==> config.mk <==
export PLATFORM = ihp-sg13g2
export DESIGN_NAME = waveform_period_meter
export DESIGN_NICKNAME = d
export VERILOG_FILES = /design/src/rtl/waveform_meter_pkg.sv /design/src/rtl/schmitt_edge_detector.sv /design/src/rtl/waveform_period_meter.sv
export SDC_FILE = /design/constraint.sdc
export NUM_CORES = 1
export LEC_CHECK = 0
export ABC_AREA = 1
export BUFFER_PORTS_ARGS = -buffer_cell sg13g2_buf_2
export CORE_MARGIN = 35
export CORE_UTILIZATION = 42
export CTS_BUF_LIST = sg13g2_buf_16
export CTS_CLUSTER_SIZE = 8
export DETAILED_ROUTE_END_ITERATION = 10
export GPL_TIMING_DRIVEN = 0
export SYNTH_ARGS = -nofsm -noshare
export SYNTH_HDL_FRONTEND = slang
export SYNTH_SLANG_ARGS = --single-unit
==> constraint.sdc <==
create_clock -name clk -period 5.86 [get_ports clk]
set_clock_uncertainty 0.2 [all_clocks]
set_input_delay 0.293 -clock clk [delete_from_list [all_inputs] [get_ports clk]]
set_output_delay 0.293 -clock clk [all_outputs]
set_load 0.02 [all_outputs]
==> src/rtl/waveform_meter_pkg.sv <==
// Shared definitions for the waveform period meter: FSM encoding and
// Schmitt threshold helpers around the 8-bit unsigned midpoint.
package waveform_meter_pkg;

    typedef enum logic {
        IDLE    = 1'b0,
        MEASURE = 1'b1
    } meter_state_t;

    localparam int MIDPOINT = 128;

    // Rising threshold: LOW->HIGH when sample >= MIDPOINT+hyst.
    function automatic logic [7:0] upper_thr(input int hyst);
        return 8'(MIDPOINT + hyst);
    endfunction

    // Falling threshold: HIGH->LOW when sample <= MIDPOINT-1-hyst.
    function automatic logic [7:0] lower_thr(input int hyst);
        return 8'(MIDPOINT - 1 - hyst);
    endfunction

endpackage

==> src/rtl/schmitt_edge_detector.sv <==
// Hysteretic midpoint comparator; edge_hit flags the enabled sample that
// takes the registered level from LOW to HIGH.
module schmitt_edge_detector
    import waveform_meter_pkg::*;
#(
    parameter int HYST = 8
) (
    input  logic       clk,
    input  logic       rst,
    input  logic       enable,
    input  logic [7:0] sample_in,
    output logic       level,
    output logic       edge_hit
);

    localparam logic [7:0] THR_HI = upper_thr(HYST);
    localparam logic [7:0] THR_LO = lower_thr(HYST);

    logic above_hi;
    logic below_lo;

    assign above_hi = (sample_in >= THR_HI);
    assign below_lo = (sample_in <= THR_LO);

    // Combinational on the current sample so the crossing sample is the event.
    assign edge_hit = enable && !level && above_hi;

    always_ff @(posedge clk) begin
        if (rst) begin
            level <= 1'b0;
        end else if (enable) begin
            if (!level && above_hi)
                level <= 1'b1;
            else if (level && below_lo)
                level <= 1'b0;
        end
    end

endmodule

==> src/rtl/waveform_period_meter.sv <==
// Measures the period (in enabled samples) of an 8-bit waveform between
// rising Schmitt crossings, averaged over 2^AVG_LOG2 cycles, plus peak/trough.
module waveform_period_meter
    import waveform_meter_pkg::*;
#(
    parameter int PERIOD_W = 24,
    parameter int HYST     = 8,
    parameter int AVG_LOG2 = 2
) (
    input  logic                clk,
    input  logic                rst,
    input  logic                enable,
    input  logic [7:0]          sample_in,
    output logic [PERIOD_W-1:0] period_out,
    output logic [7:0]          peak_out,
    output logic [7:0]          trough_out,
    output logic                period_valid,
    output logic                locked,
    output logic                timeout
);

    localparam int SUM_W = PERIOD_W + AVG_LOG2;
    localparam logic [PERIOD_W-1:0] CNT_SAT  = {PERIOD_W{1'b1}};
    localparam logic [AVG_LOG2-1:0] WIN_LAST = {AVG_LOG2{1'b1}};

    meter_state_t        state;
    logic [PERIOD_W-1:0] cnt;
    logic [SUM_W-1:0]    sum;
    logic [AVG_LOG2-1:0] win;
    logic [7:0]          run_max;
    logic [7:0]          run_min;

    logic                level_unused;
    logic                edge_hit;
    logic [PERIOD_W-1:0] cnt_inc;
    logic                cnt_sat;
    logic [SUM_W-1:0]    total;
    logic [SUM_W-1:0]    avg;
    logic [7:0]          nxt_max;
    logic [7:0]          nxt_min;

    schmitt_edge_detector #(
        .HYST(HYST)
    ) u_schmitt (
        .clk      (clk),
        .rst      (rst),
        .enable   (enable),
        .sample_in(sample_in),
        .level    (level_unused),
        .edge_hit (edge_hit)
    );

    assign cnt_inc = cnt + 1'b1;
    assign cnt_sat = (cnt_inc == CNT_SAT);
    // The edge sample closes the period, hence the +1.
    assign total   = sum + {{AVG_LOG2{1'b0}}, cnt} + SUM_W'(1);
    assign avg     = total >> AVG_LOG2;
    assign nxt_max = (sample_in > run_max) ? sample_in : run_max;
    assign nxt_min = (sample_in < run_min) ? sample_in : run_min;

    always_ff @(posedge clk) begin
        if (rst) begin
            state        <= IDLE;
            cnt          <= '0;
            sum          <= '0;
            win          <= '0;
            run_max      <= '0;
            run_min      <= '0;
            period_out   <= '0;
            peak_out     <= '0;
            trough_out   <= '0;
            period_valid <= 1'b0;
            locked       <= 1'b0;
            timeout      <= 1'b0;
        end else begin
            period_valid <= 1'b0;
            timeout      <= 1'b0;
            if (enable) begin
                case (state)
                    IDLE: begin
                        cnt <= '0;
                        sum <= '0;
                        win <= '0;
                        if (edge_hit) begin
                            state   <= MEASURE;
                            run_max <= sample_in;
                            run_min <= sample_in;
                        end
                    end
                    MEASURE: begin
                        if (edge_hit) begin
                            cnt <= '0;
                            if (win == WIN_LAST) begin
                                period_out   <= avg[PERIOD_W-1:0];
                                peak_out     <= nxt_max;
                                trough_out   <= nxt_min;
                                period_valid <= 1'b1;
                                locked       <= 1'b1;
                                sum          <= '0;
                                win          <= '0;
                                run_max      <= sample_in;
                                run_min      <= sample_in;
                            end else begin
                                sum     <= total;
                                win     <= win + 1'b1;
                                run_max <= nxt_max;
                                run_min <= nxt_min;
                            end
                        end else if (cnt_sat) begin
                            // No crossing within range: drop back and re-arm.
                            timeout <= 1'b1;
                            locked  <= 1'b0;
                            state   <= IDLE;
                            cnt     <= '0;
                            sum     <= '0;
                            win     <= '0;
                        end else begin
                            cnt     <= cnt_inc;
                            run_max <= nxt_max;
                            run_min <= nxt_min;
                        end
                    end
                    default: state <= IDLE;
                endcase
            end
        end
    end

endmodule
==> flow_metrics.env, run 1 <==
export IMPL_slew_headroom_pct=85.7
export IMPL_fin_ws_ns=2.65
export IMPL_die_area_mm2=0.0565
export IMPL_wirelength_um=25700
export IMPL_criticalPathCategory="reg -> reg"
export IMPL_vdd_drop_max_mv=6.84
export IMPL_cts_root_buf="buf_16"
export IMPL_worst_pin_slew_ns=0.357
export IMPL_outcome="complete, but fails checks"
export IMPL_yosysSeqAreaShare_pct=46.8
export IMPL_cp_cell_sequence="nand2_2 -> nor3_2 -> nand3_1 -> nor2_2 -> inv_1 -> nor3_2 -> nand2_2 -> nor4_2 -> and3_1 -> nand2_1 -> inv_2 -> nand2_2 -> xnor2_1 -> nand4_1 -> nand2_1 -> nand2_1 -> buf_2 -> buf_1 -> inv_2 -> buf_2 -> buf_1 -> o21ai_1 -> a21oi_1"
export IMPL_synth_cells=862
export IMPL_holdWs_ns=0.0636
export IMPL_postCtsSetupRepairBufs=0
export IMPL_setup_violations_final=0
export IMPL_clock_sinks=113
export IMPL_critPathCaptureType="flop"
export IMPL_cts_buffers=49
export IMPL_drt_initial_drc_count=291
export IMPL_antenna_found_initial=0
export IMPL_vias=6078
export IMPL_first_global_vias=6269
export IMPL_die_h_um=238
export IMPL_leakagePower_nw=831
export IMPL_firstDrtPassIters=4
export IMPL_start_util_pct=43.4
export IMPL_clkTransAtPathRegs_ns=0.02
export IMPL_port_buffers=50
export IMPL_clock_latency_ns=0.28
export IMPL_powerDensity_mw_per_mm2=179
export IMPL_ant_nets=0
export IMPL_worstPathArrival_ns=3.16
export IMPL_die_x_um=238
export IMPL_cp_max_fo=8
export IMPL_crit_slowest_cell="nand4_1"
export IMPL_area_growth_pct=32.2
export IMPL_pre_cts_slack_ns=2.67
export IMPL_ys_flop_type="dfrbpq_1"
export IMPL_clock_path_buffers=3
export IMPL_dp_hpwl_um=19900
export IMPL_diodes=0
export IMPL_grt_use_total_pct=6.05
export IMPL_synth_area_mm2=0.0118
export IMPL_nets=1118
export IMPL_num_rows=43
export IMPL_grt_pass1_wl_um=40300
export IMPL_grt_max_degree=17
export IMPL_cts_tree="built"
export IMPL_drc_errors=0
export IMPL_power_mw=2.80
export IMPL_period_share_pct=54.8
export IMPL_finalHoldViolCount=0
export IMPL_yosysWarnings=1
export IMPL_overflow=0
export IMPL_nFillCells=1497
export IMPL_max_freq_mhz=312
export IMPL_taps=0
export IMPL_ys_ff_latch=113
export IMPL_fin_crit_ns=3.21
export IMPL_cp_required_ns=5.81
export IMPL_post_drt_via_cell_ratio=5.43
export IMPL_cap_violations=0
export IMPL_finish_utilization_pct=57.4
export IMPL_syn_mean_instance_area_um2=13.7
export IMPL_slew_viol_final=0
export IMPL_io_pins=54
export IMPL_failed_checks="fanout limit"
export IMPL_layout_drive_gt1_share_pct=12.9
export IMPL_synth_cell_types=33
export IMPL_wl_per_cell_um=22.9
export IMPL_rsz0062_at_grt="no"
export IMPL_crit_family="simple AND/OR/NAND/NOR gates"
export IMPL_crit_buf_inv=7
export IMPL_start_kind="flop"
export IMPL_hold_path_class="in -> reg"
export IMPL_htreeDepth=5
export IMPL_coreArea_mm2=0.0272
export IMPL_gp_congestion=0.504
export IMPL_drv_fanout=1
export IMPL_fin_setup_tns_ns=0
export IMPL_cp_slowest_stage_delay_ns=0.24
[worst paths after layout]
kind | start | endpoint | slack (ns) | depth (start not counted)
worst max-delay path | cnt[3] | run_max[2] | 2.65 | 23
worst min-delay path | sample_in[5] | u_schmitt.level | 0.06 | 3
worst max register to register | cnt[3] | run_max[2] | 2.65 | 23
worst min register to register | period_out[0] | period_out[0] | 0.09 | 2
[routing by layer]
layer	GRT usage (%)	wire [um]
Metal2	13.8	12400
Metal3	10.7	12400
Metal4	0	902
Metal5	0	0
[cell usage after synthesis (9+ instances only)]
cell type	count	area share, %
buf_1	19	1.2
inv_1	128	5.9
nand3_1	27	2.1
nand2_2	9	0.83
nor3_1	10	0.77
nand2_1	164	10
nand2b_1	25	1.9
dfrbpq_1	113	47
a22oi_1	12	1.1
xnor2_1	16	2.0
a21oi_1	101	7.8
nor2_1	60	3.7
o21ai_1	99	7.6
[state kept, by name, indices dropped and copies added, names as in the netlist]
register / count
period_out: 24
period_valid: 1
cnt: 24
u_schmitt.level: 1
run_max: 8
win: 2
timeout: 1
sum: 26
peak_out: 8
run_min: 8
state: 1
locked: 1
trough_out: 8
[tightest hold or removal path: stages]
cell	delay, ns
buf_2	0.07
nand4_1	0.06
a221oi_1	0.07
[repair_timing]
| action | in CTS | in global routing |
|---|---|---|
| hold buffers | 1 | 0 |
| hold endpoints to repair | 1 | 0 |
| gates resized for setup | 0 | 0 |
[cell usage in the layout, fill, tap and decap left out, types with 7 or more instances in the layout]
cell and instances:
buf_2 55, a21oi_1 101, a22oi_1 12, and2_1 8
nand2_2 9, and3_1 7, buf_16 49, nand3_1 27
nor3_1 10, tiehi 113, buf_1 50, inv_1 143
o21ai_1 99, nand4_1 7, nand2_1 164, nor2_1 60
inv_2 7, dfrbpq_1 113, xnor2_1 16, nand2b_1 25
[power breakdown]
| group | switching [mW] | total [mW] | internal, mW |
|---|---|---|---|
| combinational | 0.0801 | 0.115 | 0.0345 |
| clock | 0.393 | 1.61 | 1.22 |
| sequential | 0.00743 | 1.08 | 1.07 |
[metrics by stage]
step | cell area [um2] | instances
finish | 15600 | 1120
global route | 15600 | 1120
CTS | 15600 | 1120
detailed placement | 13300 | 1055
global placement | 13100 | 1024
floorplan | 12600 | 974
[layout make-up]
class                   count  area, um2  area share (%)
clock inverters            15       81.6           0.522
plain buffers              34        383            2.45
flip-flops and latches    113       5540            35.4
tie cells                 113        820            5.25
clock buffers              49       2220            14.2
repair buffers             82        695            4.44
inverters                 135        748            4.78
multi-input cells         579       5150            32.9
[cell families (layout without fill, tap and decap cells)]
kind of cell | Yosys count | after routing | synth area share, %
and+or+nand+nor | 337 | 337 | 23.5
buffers and inverters | 169 | 315 | 9.56
other | 1 | 113 | 0.0614
xor gates and xnor gates | 20 | 20 | 2.46
AOI/OAI and AO/OA | 222 | 222 | 17.6
DFF | 113 | 113 | 46.8
(Power assumes the default switching activity.)
==> inputs of run 2 (changes only) <==
==> constraint.sdc (replaced) <==
create_clock -name clk -period 3.35 [get_ports clk]
set_clock_uncertainty 0.2 [all_clocks]
set_input_delay 0.1675 -clock clk [delete_from_list [all_inputs] [get_ports clk]]
set_output_delay 0.1675 -clock clk [all_outputs]
set_load 0.02 [all_outputs]
==> run 2 against run 1 <==
  * Utilization rose by 0.69 points
  * Highest routed layer is now Metal5
  * Worst setup slack got worse by 2.4 ns
  * The run still ends with fanout limit unresolved
  * Critical path type unchanged
  * Largest power group unchanged
  * Cell count rose by 1.4%
  * Sequential power rose by 74%
==> flow_metrics.env, run 2 (synthesis gave the netlist of run 1 again) <==
export IMPL_outcome="complete, but fails checks"
export IMPL_failed_checks="fanout limit"
export IMPL_metal2_usage_pct=13.8
export IMPL_clock_latency_ns=0.28
export IMPL_nets=1134
export IMPL_layout_drive_gt1_share_pct=13.0
export IMPL_first_global_vias=6308
export IMPL_taps=0
export IMPL_dr_wl_metal4_um=645
export IMPL_die_area_mm2=0.0565
export IMPL_top_register="sum"
export IMPL_powerDensity_mw_per_mm2=310
export IMPL_max_freq_mhz=323
export IMPL_coreArea_mm2=0.0272
export IMPL_ant_nets=0
export IMPL_antenna_found_initial=0
export IMPL_num_rows=43
export IMPL_post_drt_via_cell_ratio=5.42
export IMPL_use_metal4_pct=0.0449
export IMPL_grt_pass1_wl_um=40500
export IMPL_setup_violations_final=0
export IMPL_dp_hpwl_um=19900
export IMPL_leakagePower_nw=822
export IMPL_cp_required_ns=3.29
export IMPL_grt_busiest_layer="Metal2"
export IMPL_clock_sinks=113
export IMPL_start_kind="flop"
export IMPL_worst_pin_slew_ns=0.325
export IMPL_clkTransAtPathRegs_ns=0.02
export IMPL_wl_per_cell_um=22.8
export IMPL_cts_root_buf="buf_16"
export IMPL_hold_path_class="in -> reg"
export IMPL_reg_largest_list="sum: 26 flops, cnt: 24 flops, period_out: 24 flops"
export IMPL_pre_cts_slack_ns=0.155
export IMPL_io_pins=54
export IMPL_criticalPathCategory="reg -> reg"
export IMPL_cts_tree="built"
export IMPL_fin_crit_ns=3.09
export IMPL_worstPathArrival_ns=3.03
export IMPL_grt_use_total_pct=6.07
export IMPL_grt_max_degree=17
export IMPL_vias=6162
export IMPL_area_growth_pct=33.8
export IMPL_period_share_pct=92.3
export IMPL_metal2Wirelength_um=12900
export IMPL_firstDrtPassIters=4
export IMPL_diodes=0
export IMPL_placed_area_mm2=0.0133
export IMPL_cp_max_fo=8
export IMPL_finalHoldViolCount=0
export IMPL_finalNonFillerCells=1136
export IMPL_htreeDepth=5
export IMPL_slew_viol_final=0
export IMPL_die_h_um=238
export IMPL_vdd_drop_max_mv=12.0
export IMPL_globalRoutemetal3Util_pct=10.7
export IMPL_drv_fanout=1
export IMPL_largest_register_ffs=26
export IMPL_final_area_mm2=0.0158
export IMPL_start_util_pct=43.4
export IMPL_overflow=0
export IMPL_finish_utilization_pct=58.1
export IMPL_slew_headroom_pct=87.0
export IMPL_port_buffers=50
export IMPL_die_x_um=238
export IMPL_drt_initial_drc_count=278
export IMPL_drc_errors=0
export IMPL_critPathCaptureType="flop"
export IMPL_placed_cells=1055
export IMPL_fin_ws_ns=0.257
export IMPL_wirelength_um=25900
export IMPL_cap_violations=0
export IMPL_final_common_cell="nand2_1"
export IMPL_gp_congestion=0.504
export IMPL_cts_buffers=49
export IMPL_clock_path_buffers=3
export IMPL_wl_metal3_um=12300
export IMPL_final_cell_mix="nand2_1 (164), inv_1 (143), dfrbpq_1 (113), tiehi (113), a21oi_1 (101)"
run 2: changes by cell type in the layout (fill, tap and decap cells not counted), sizes merged:
cell	change
buf	+9
dlygate4sd3	+7
run 2: report_power, final:
| part | internal, mW | switching [mW] |
|---|---|---|
| Clock | 2.13 | 0.689 |
| Sequential | 1.87 | 0.0130 |
| Combinational | 0.0659 | 0.143 |
run 2: cell type report:
class | instances | area [um2]
plain buffers | 34 | 383
clock buffers | 49 | 2220
clock inverters | 15 | 81.6
fillers | 1491 | 11400
inverters | 135 | 748
multi-input cells | 579 | 5150
flip-flops and latches | 113 | 5540
tie cells | 113 | 820
repair buffers | 98 | 882
run 2: worst paths after layout:
kind | start | end | slack [ns] | cells after the start
setup / recovery | cnt[3] | sum[6] | 0.26 | 24
hold / removal | sample_in[3] | peak_out[3] | 0.03 | 3
setup reg to reg | cnt[3] | sum[6] | 0.26 | 24
hold reg to reg | period_out[0] | period_out[0] | 0.09 | 2
run 2: worst max-delay path, stage by stage (launching register included):
cell and delay [ns]:
dfrbpq_1 0.23, nand2_2 0.07, nor3_2 0.14, nand3_1 0.19
nor2_2 0.12, inv_1 0.06, nor3_2 0.11, nand2_2 0.09
nor4_2 0.18, and3_1 0.17, nand2_1 0.07, inv_2 0.04
nand2_2 0.05, xnor2_1 0.11, nand4_1 0.14, buf_2 0.12
buf_1 0.08, nand2_2 0.05, nor2_2 0.04, nor2_2 0.07
buf_4 0.12, inv_1 0.07, buf_4 0.09, buf_1 0.17
a221oi_1 0.18
run 2: per-layer routing:
metal | up-vias | part of all wire, %
Metal1 | 3303 | -
Metal3 | 123 | 47
Metal4 | 3 | 2.5
Metal5 | - | 0.25
Metal2 | 2733 | 50
run 2: through the flow:
stage                     hold slack [ns]  total power [mW]  setup TNS [ns]
after floorplan                    0.0717              2.03               0
after global placement             0.0808              2.08               0
after detailed placement           0.0844              2.09               0
after CTS                         0.00838              4.92               0
after global routing               0.0249              5.03        -0.00541
final                              0.0261              4.91               0
run 2: timing repair:
item | in CTS | in global routing
endpoints found under the hold margin | 12 | 0
endpoints found under the setup margin | 0 | 40
setup buffers | 0 | 9
hold buffers | 8 | 0
resized for setup | 0 | 2
==> inputs of run 3 (changes only) <==
--- a/config.mk
+++ b/config.mk
@@ -9,7 +9,7 @@
 export BUFFER_PORTS_ARGS = -buffer_cell sg13g2_buf_2
 export CORE_MARGIN = 35
 export CORE_UTILIZATION = 42
-export CTS_BUF_LIST = sg13g2_buf_16
+export CTS_BUF_LIST = sg13g2_buf_4 sg13g2_buf_8 sg13g2_buf_16
 export CTS_CLUSTER_SIZE = 8
 export DETAILED_ROUTE_END_ITERATION = 10
 export GPL_TIMING_DRIVEN = 0
==> run 3 against run 2 <==
  * The flow still finishes with violations (fanout limit)
  * Count of clock-buffer cells in the layout did not move
  * First-iteration DRC count rose by 1.8%
  * Register-to-register slack better by 0.04 ns
  * Clock power down 29%
  * Sequential share of layout area grew 1.5 points
  * Worst setup slack improved by 0.039 ns
  * Cell count grew 0.35%
  * Highest routed layer is now Metal4
==> flow_metrics.env, run 3 (synthesis gave the netlist of run 1 again) <==
export IMPL_vdd_drop_max_mv=10.4
export IMPL_fin_crit_ns=3.05
export IMPL_cap_violations=0
export IMPL_setup_violations_final=0
export IMPL_wirelength_um=25600
export IMPL_hold_path_class="reg -> reg"
export IMPL_p_sw_share_pct=17.6
export IMPL_wl_per_cell_um=22.5
export IMPL_slew_headroom_pct=85.7
export IMPL_area_growth_pct=28.2
export IMPL_outcome="complete, but fails checks"
export IMPL_failed_checks="fanout limit"
export IMPL_cp_required_ns=3.37
export IMPL_top_register="sum"
export IMPL_drv_fanout=1
export IMPL_switching_power_mw=0.719
export IMPL_final_common_cell="nand2_1"
export IMPL_period_share_pct=91.2
export IMPL_die_h_um=238
export IMPL_leakagePower_nw=841
export IMPL_diodes=0
export IMPL_grt_max_degree=17
export IMPL_drc_errors=0
export IMPL_largest_register_ffs=26
export IMPL_vias=6154
export IMPL_pre_cts_slack_ns=0.155
export IMPL_cts_root_buf="buf_8"
export IMPL_htreeDepth=5
export IMPL_slew_viol_final=0
export IMPL_clkTransAtPathRegs_ns=0.02
export IMPL_worst_pin_slew_ns=0.359
export IMPL_ant_nets=0
export IMPL_reg_largest_list="sum: 26 flops, cnt: 24 flops, period_out: 24 flops"
export IMPL_fin_ws_ns=0.295
export IMPL_firstDrtPassIters=4
export IMPL_internal_power_mw=3.36
export IMPL_first_global_vias=6280
export IMPL_combPwrFrac_pct=5.1
export IMPL_overflow=0
export IMPL_criticalPathCategory="reg -> reg"
export IMPL_holdWs_ns=0.0874
export IMPL_critPathCaptureType="flop"
export IMPL_clkPwrFrac_pct=48.8
export IMPL_die_area_mm2=0.0565
export IMPL_cp_max_fo=8
export IMPL_grt_pass1_wl_um=40200
export IMPL_port_buffers=50
export IMPL_io_pins=54
export IMPL_finish_utilization_pct=55.7
export IMPL_powerDensity_mw_per_mm2=269
export IMPL_coreArea_mm2=0.0272
export IMPL_power_share_sequential_pct=46.1
export IMPL_start_kind="flop"
export IMPL_worstPathArrival_ns=3.08
export IMPL_finalHoldViolCount=0
export IMPL_post_drt_via_cell_ratio=5.40
export IMPL_max_freq_mhz=327
export IMPL_final_cell_mix="nand2_1 (164), inv_1 (143), dfrbpq_1 (113), tiehi (113), a21oi_1 (101)"
export IMPL_cts_tree="built"
export IMPL_grt_use_total_pct=6.04
export IMPL_die_x_um=238
export IMPL_drt_initial_drc_count=283
export IMPL_layout_drive_gt1_share_pct=12.8
export IMPL_clock_sinks=113
export IMPL_nFillCells=1554
export IMPL_start_util_pct=43.4
export IMPL_gp_congestion=0.504
export IMPL_taps=0
export IMPL_nets=1138
export IMPL_clock_latency_ns=0.37
export IMPL_clock_path_buffers=3
export IMPL_cts_buffers=49
export IMPL_antenna_found_initial=0
export IMPL_dp_hpwl_um=19900
export IMPL_num_rows=43
-- run 3: cell count changes in the layout (fill, tap and decap cells not counted) --
cell,before,now
buf_2,59,57
buf_16,49,16
buf_1,55,58
dlygate4sd3_1,8,11
buf_8,6,39
-- run 3: area by class of cell --
| cell class | count | area [um2] | area share, % |
|---|---|---|---|
| sequential | 113 | 5540 | 36.5 |
| clock buffer | 49 | 1500 | 9.92 |
| tie | 113 | 820 | 5.41 |
| clock inverter | 15 | 81.6 | 0.539 |
| inverter | 135 | 748 | 4.93 |
| multi-input combinational | 579 | 5150 | 34.0 |
| buffer | 34 | 383 | 2.53 |
| timing repair buffer | 102 | 934 | 6.17 |
-- run 3: timing repair --
action                                  CTS  global route
hold buffers                             11             0
hold endpoints to repair                 23             0
setup buffers                             0            10
gates resized for setup                   0             1
endpoints found under the setup margin    0            40
-- run 3: worst max-delay path: stages (launching register included) --
cell	delay, ns
dfrbpq_1	0.23
nand2_2	0.07
nor3_2	0.12
nand3_1	0.17
nor2_2	0.11
inv_1	0.06
nor3_2	0.10
nand2_2	0.09
nor4_2	0.19
and3_1	0.18
nand2_1	0.07
inv_2	0.04
nand2_2	0.05
xnor2_1	0.12
nand4_1	0.07
buf_2	0.09
buf_1	0.08
nand2_2	0.07
nor2_2	0.07
nor2_2	0.05
nor2_2	0.15
buf_2	0.14
buf_1	0.23
nand2_1	0.10
o21ai_1	0.06
-- run 3: power by group through the flow --
stage | combinational [mW] | clock (mW) | sequential [mW]
3_3_place_gp | 0.185 | 0 | 1.89
5_1_grt | 0.237 | 2.09 | 1.88
4_1_cts | 0.205 | 2.01 | 1.88
3_5_place_dp | 0.196 | 0 | 1.89
6_report | 0.209 | 1.99 | 1.88
2_1_floorplan | 0.138 | 0 | 1.89
-- run 3: layer usage --
metal | part of all wire [%] | wire [um] | vias up | track usage (%)
Metal2 | 49 | 12500 | 2718 | 13.5
Metal5 | 0 | 0 | - | 0
Metal4 | 3.4 | 880 | 0 | 0.0449
Metal1 | - | - | 3309 | -
Metal3 | 48 | 12200 | 127 | 10.8
-- run 3: stage by stage --
stage | std cells | cell area, um2 | setup TNS (ns) | power (mW)
6_report | 1140 | 15200 | 0 | 4.08
3_5_place_dp | 1055 | 13300 | 0 | 2.09
3_3_place_gp | 1024 | 13100 | 0 | 2.08
2_1_floorplan | 974 | 12600 | 0 | 2.03
4_1_cts | 1130 | 15100 | 0 | 4.09
5_1_grt | 1140 | 15200 | -0.0210 | 4.21
-- run 3: path summary, 6_finish.rpt --
path | slack [ns] | to | startpoint | depth (start not counted)
setup reg to reg | 0.30 | sum[19] | cnt[3] | 24
hold reg to reg | 0.09 | period_out[0] | period_out[0] | 2
hold / removal | 0.09 | period_out[0] | period_out[0] | 2
setup / recovery | 0.30 | sum[19] | cnt[3] | 24
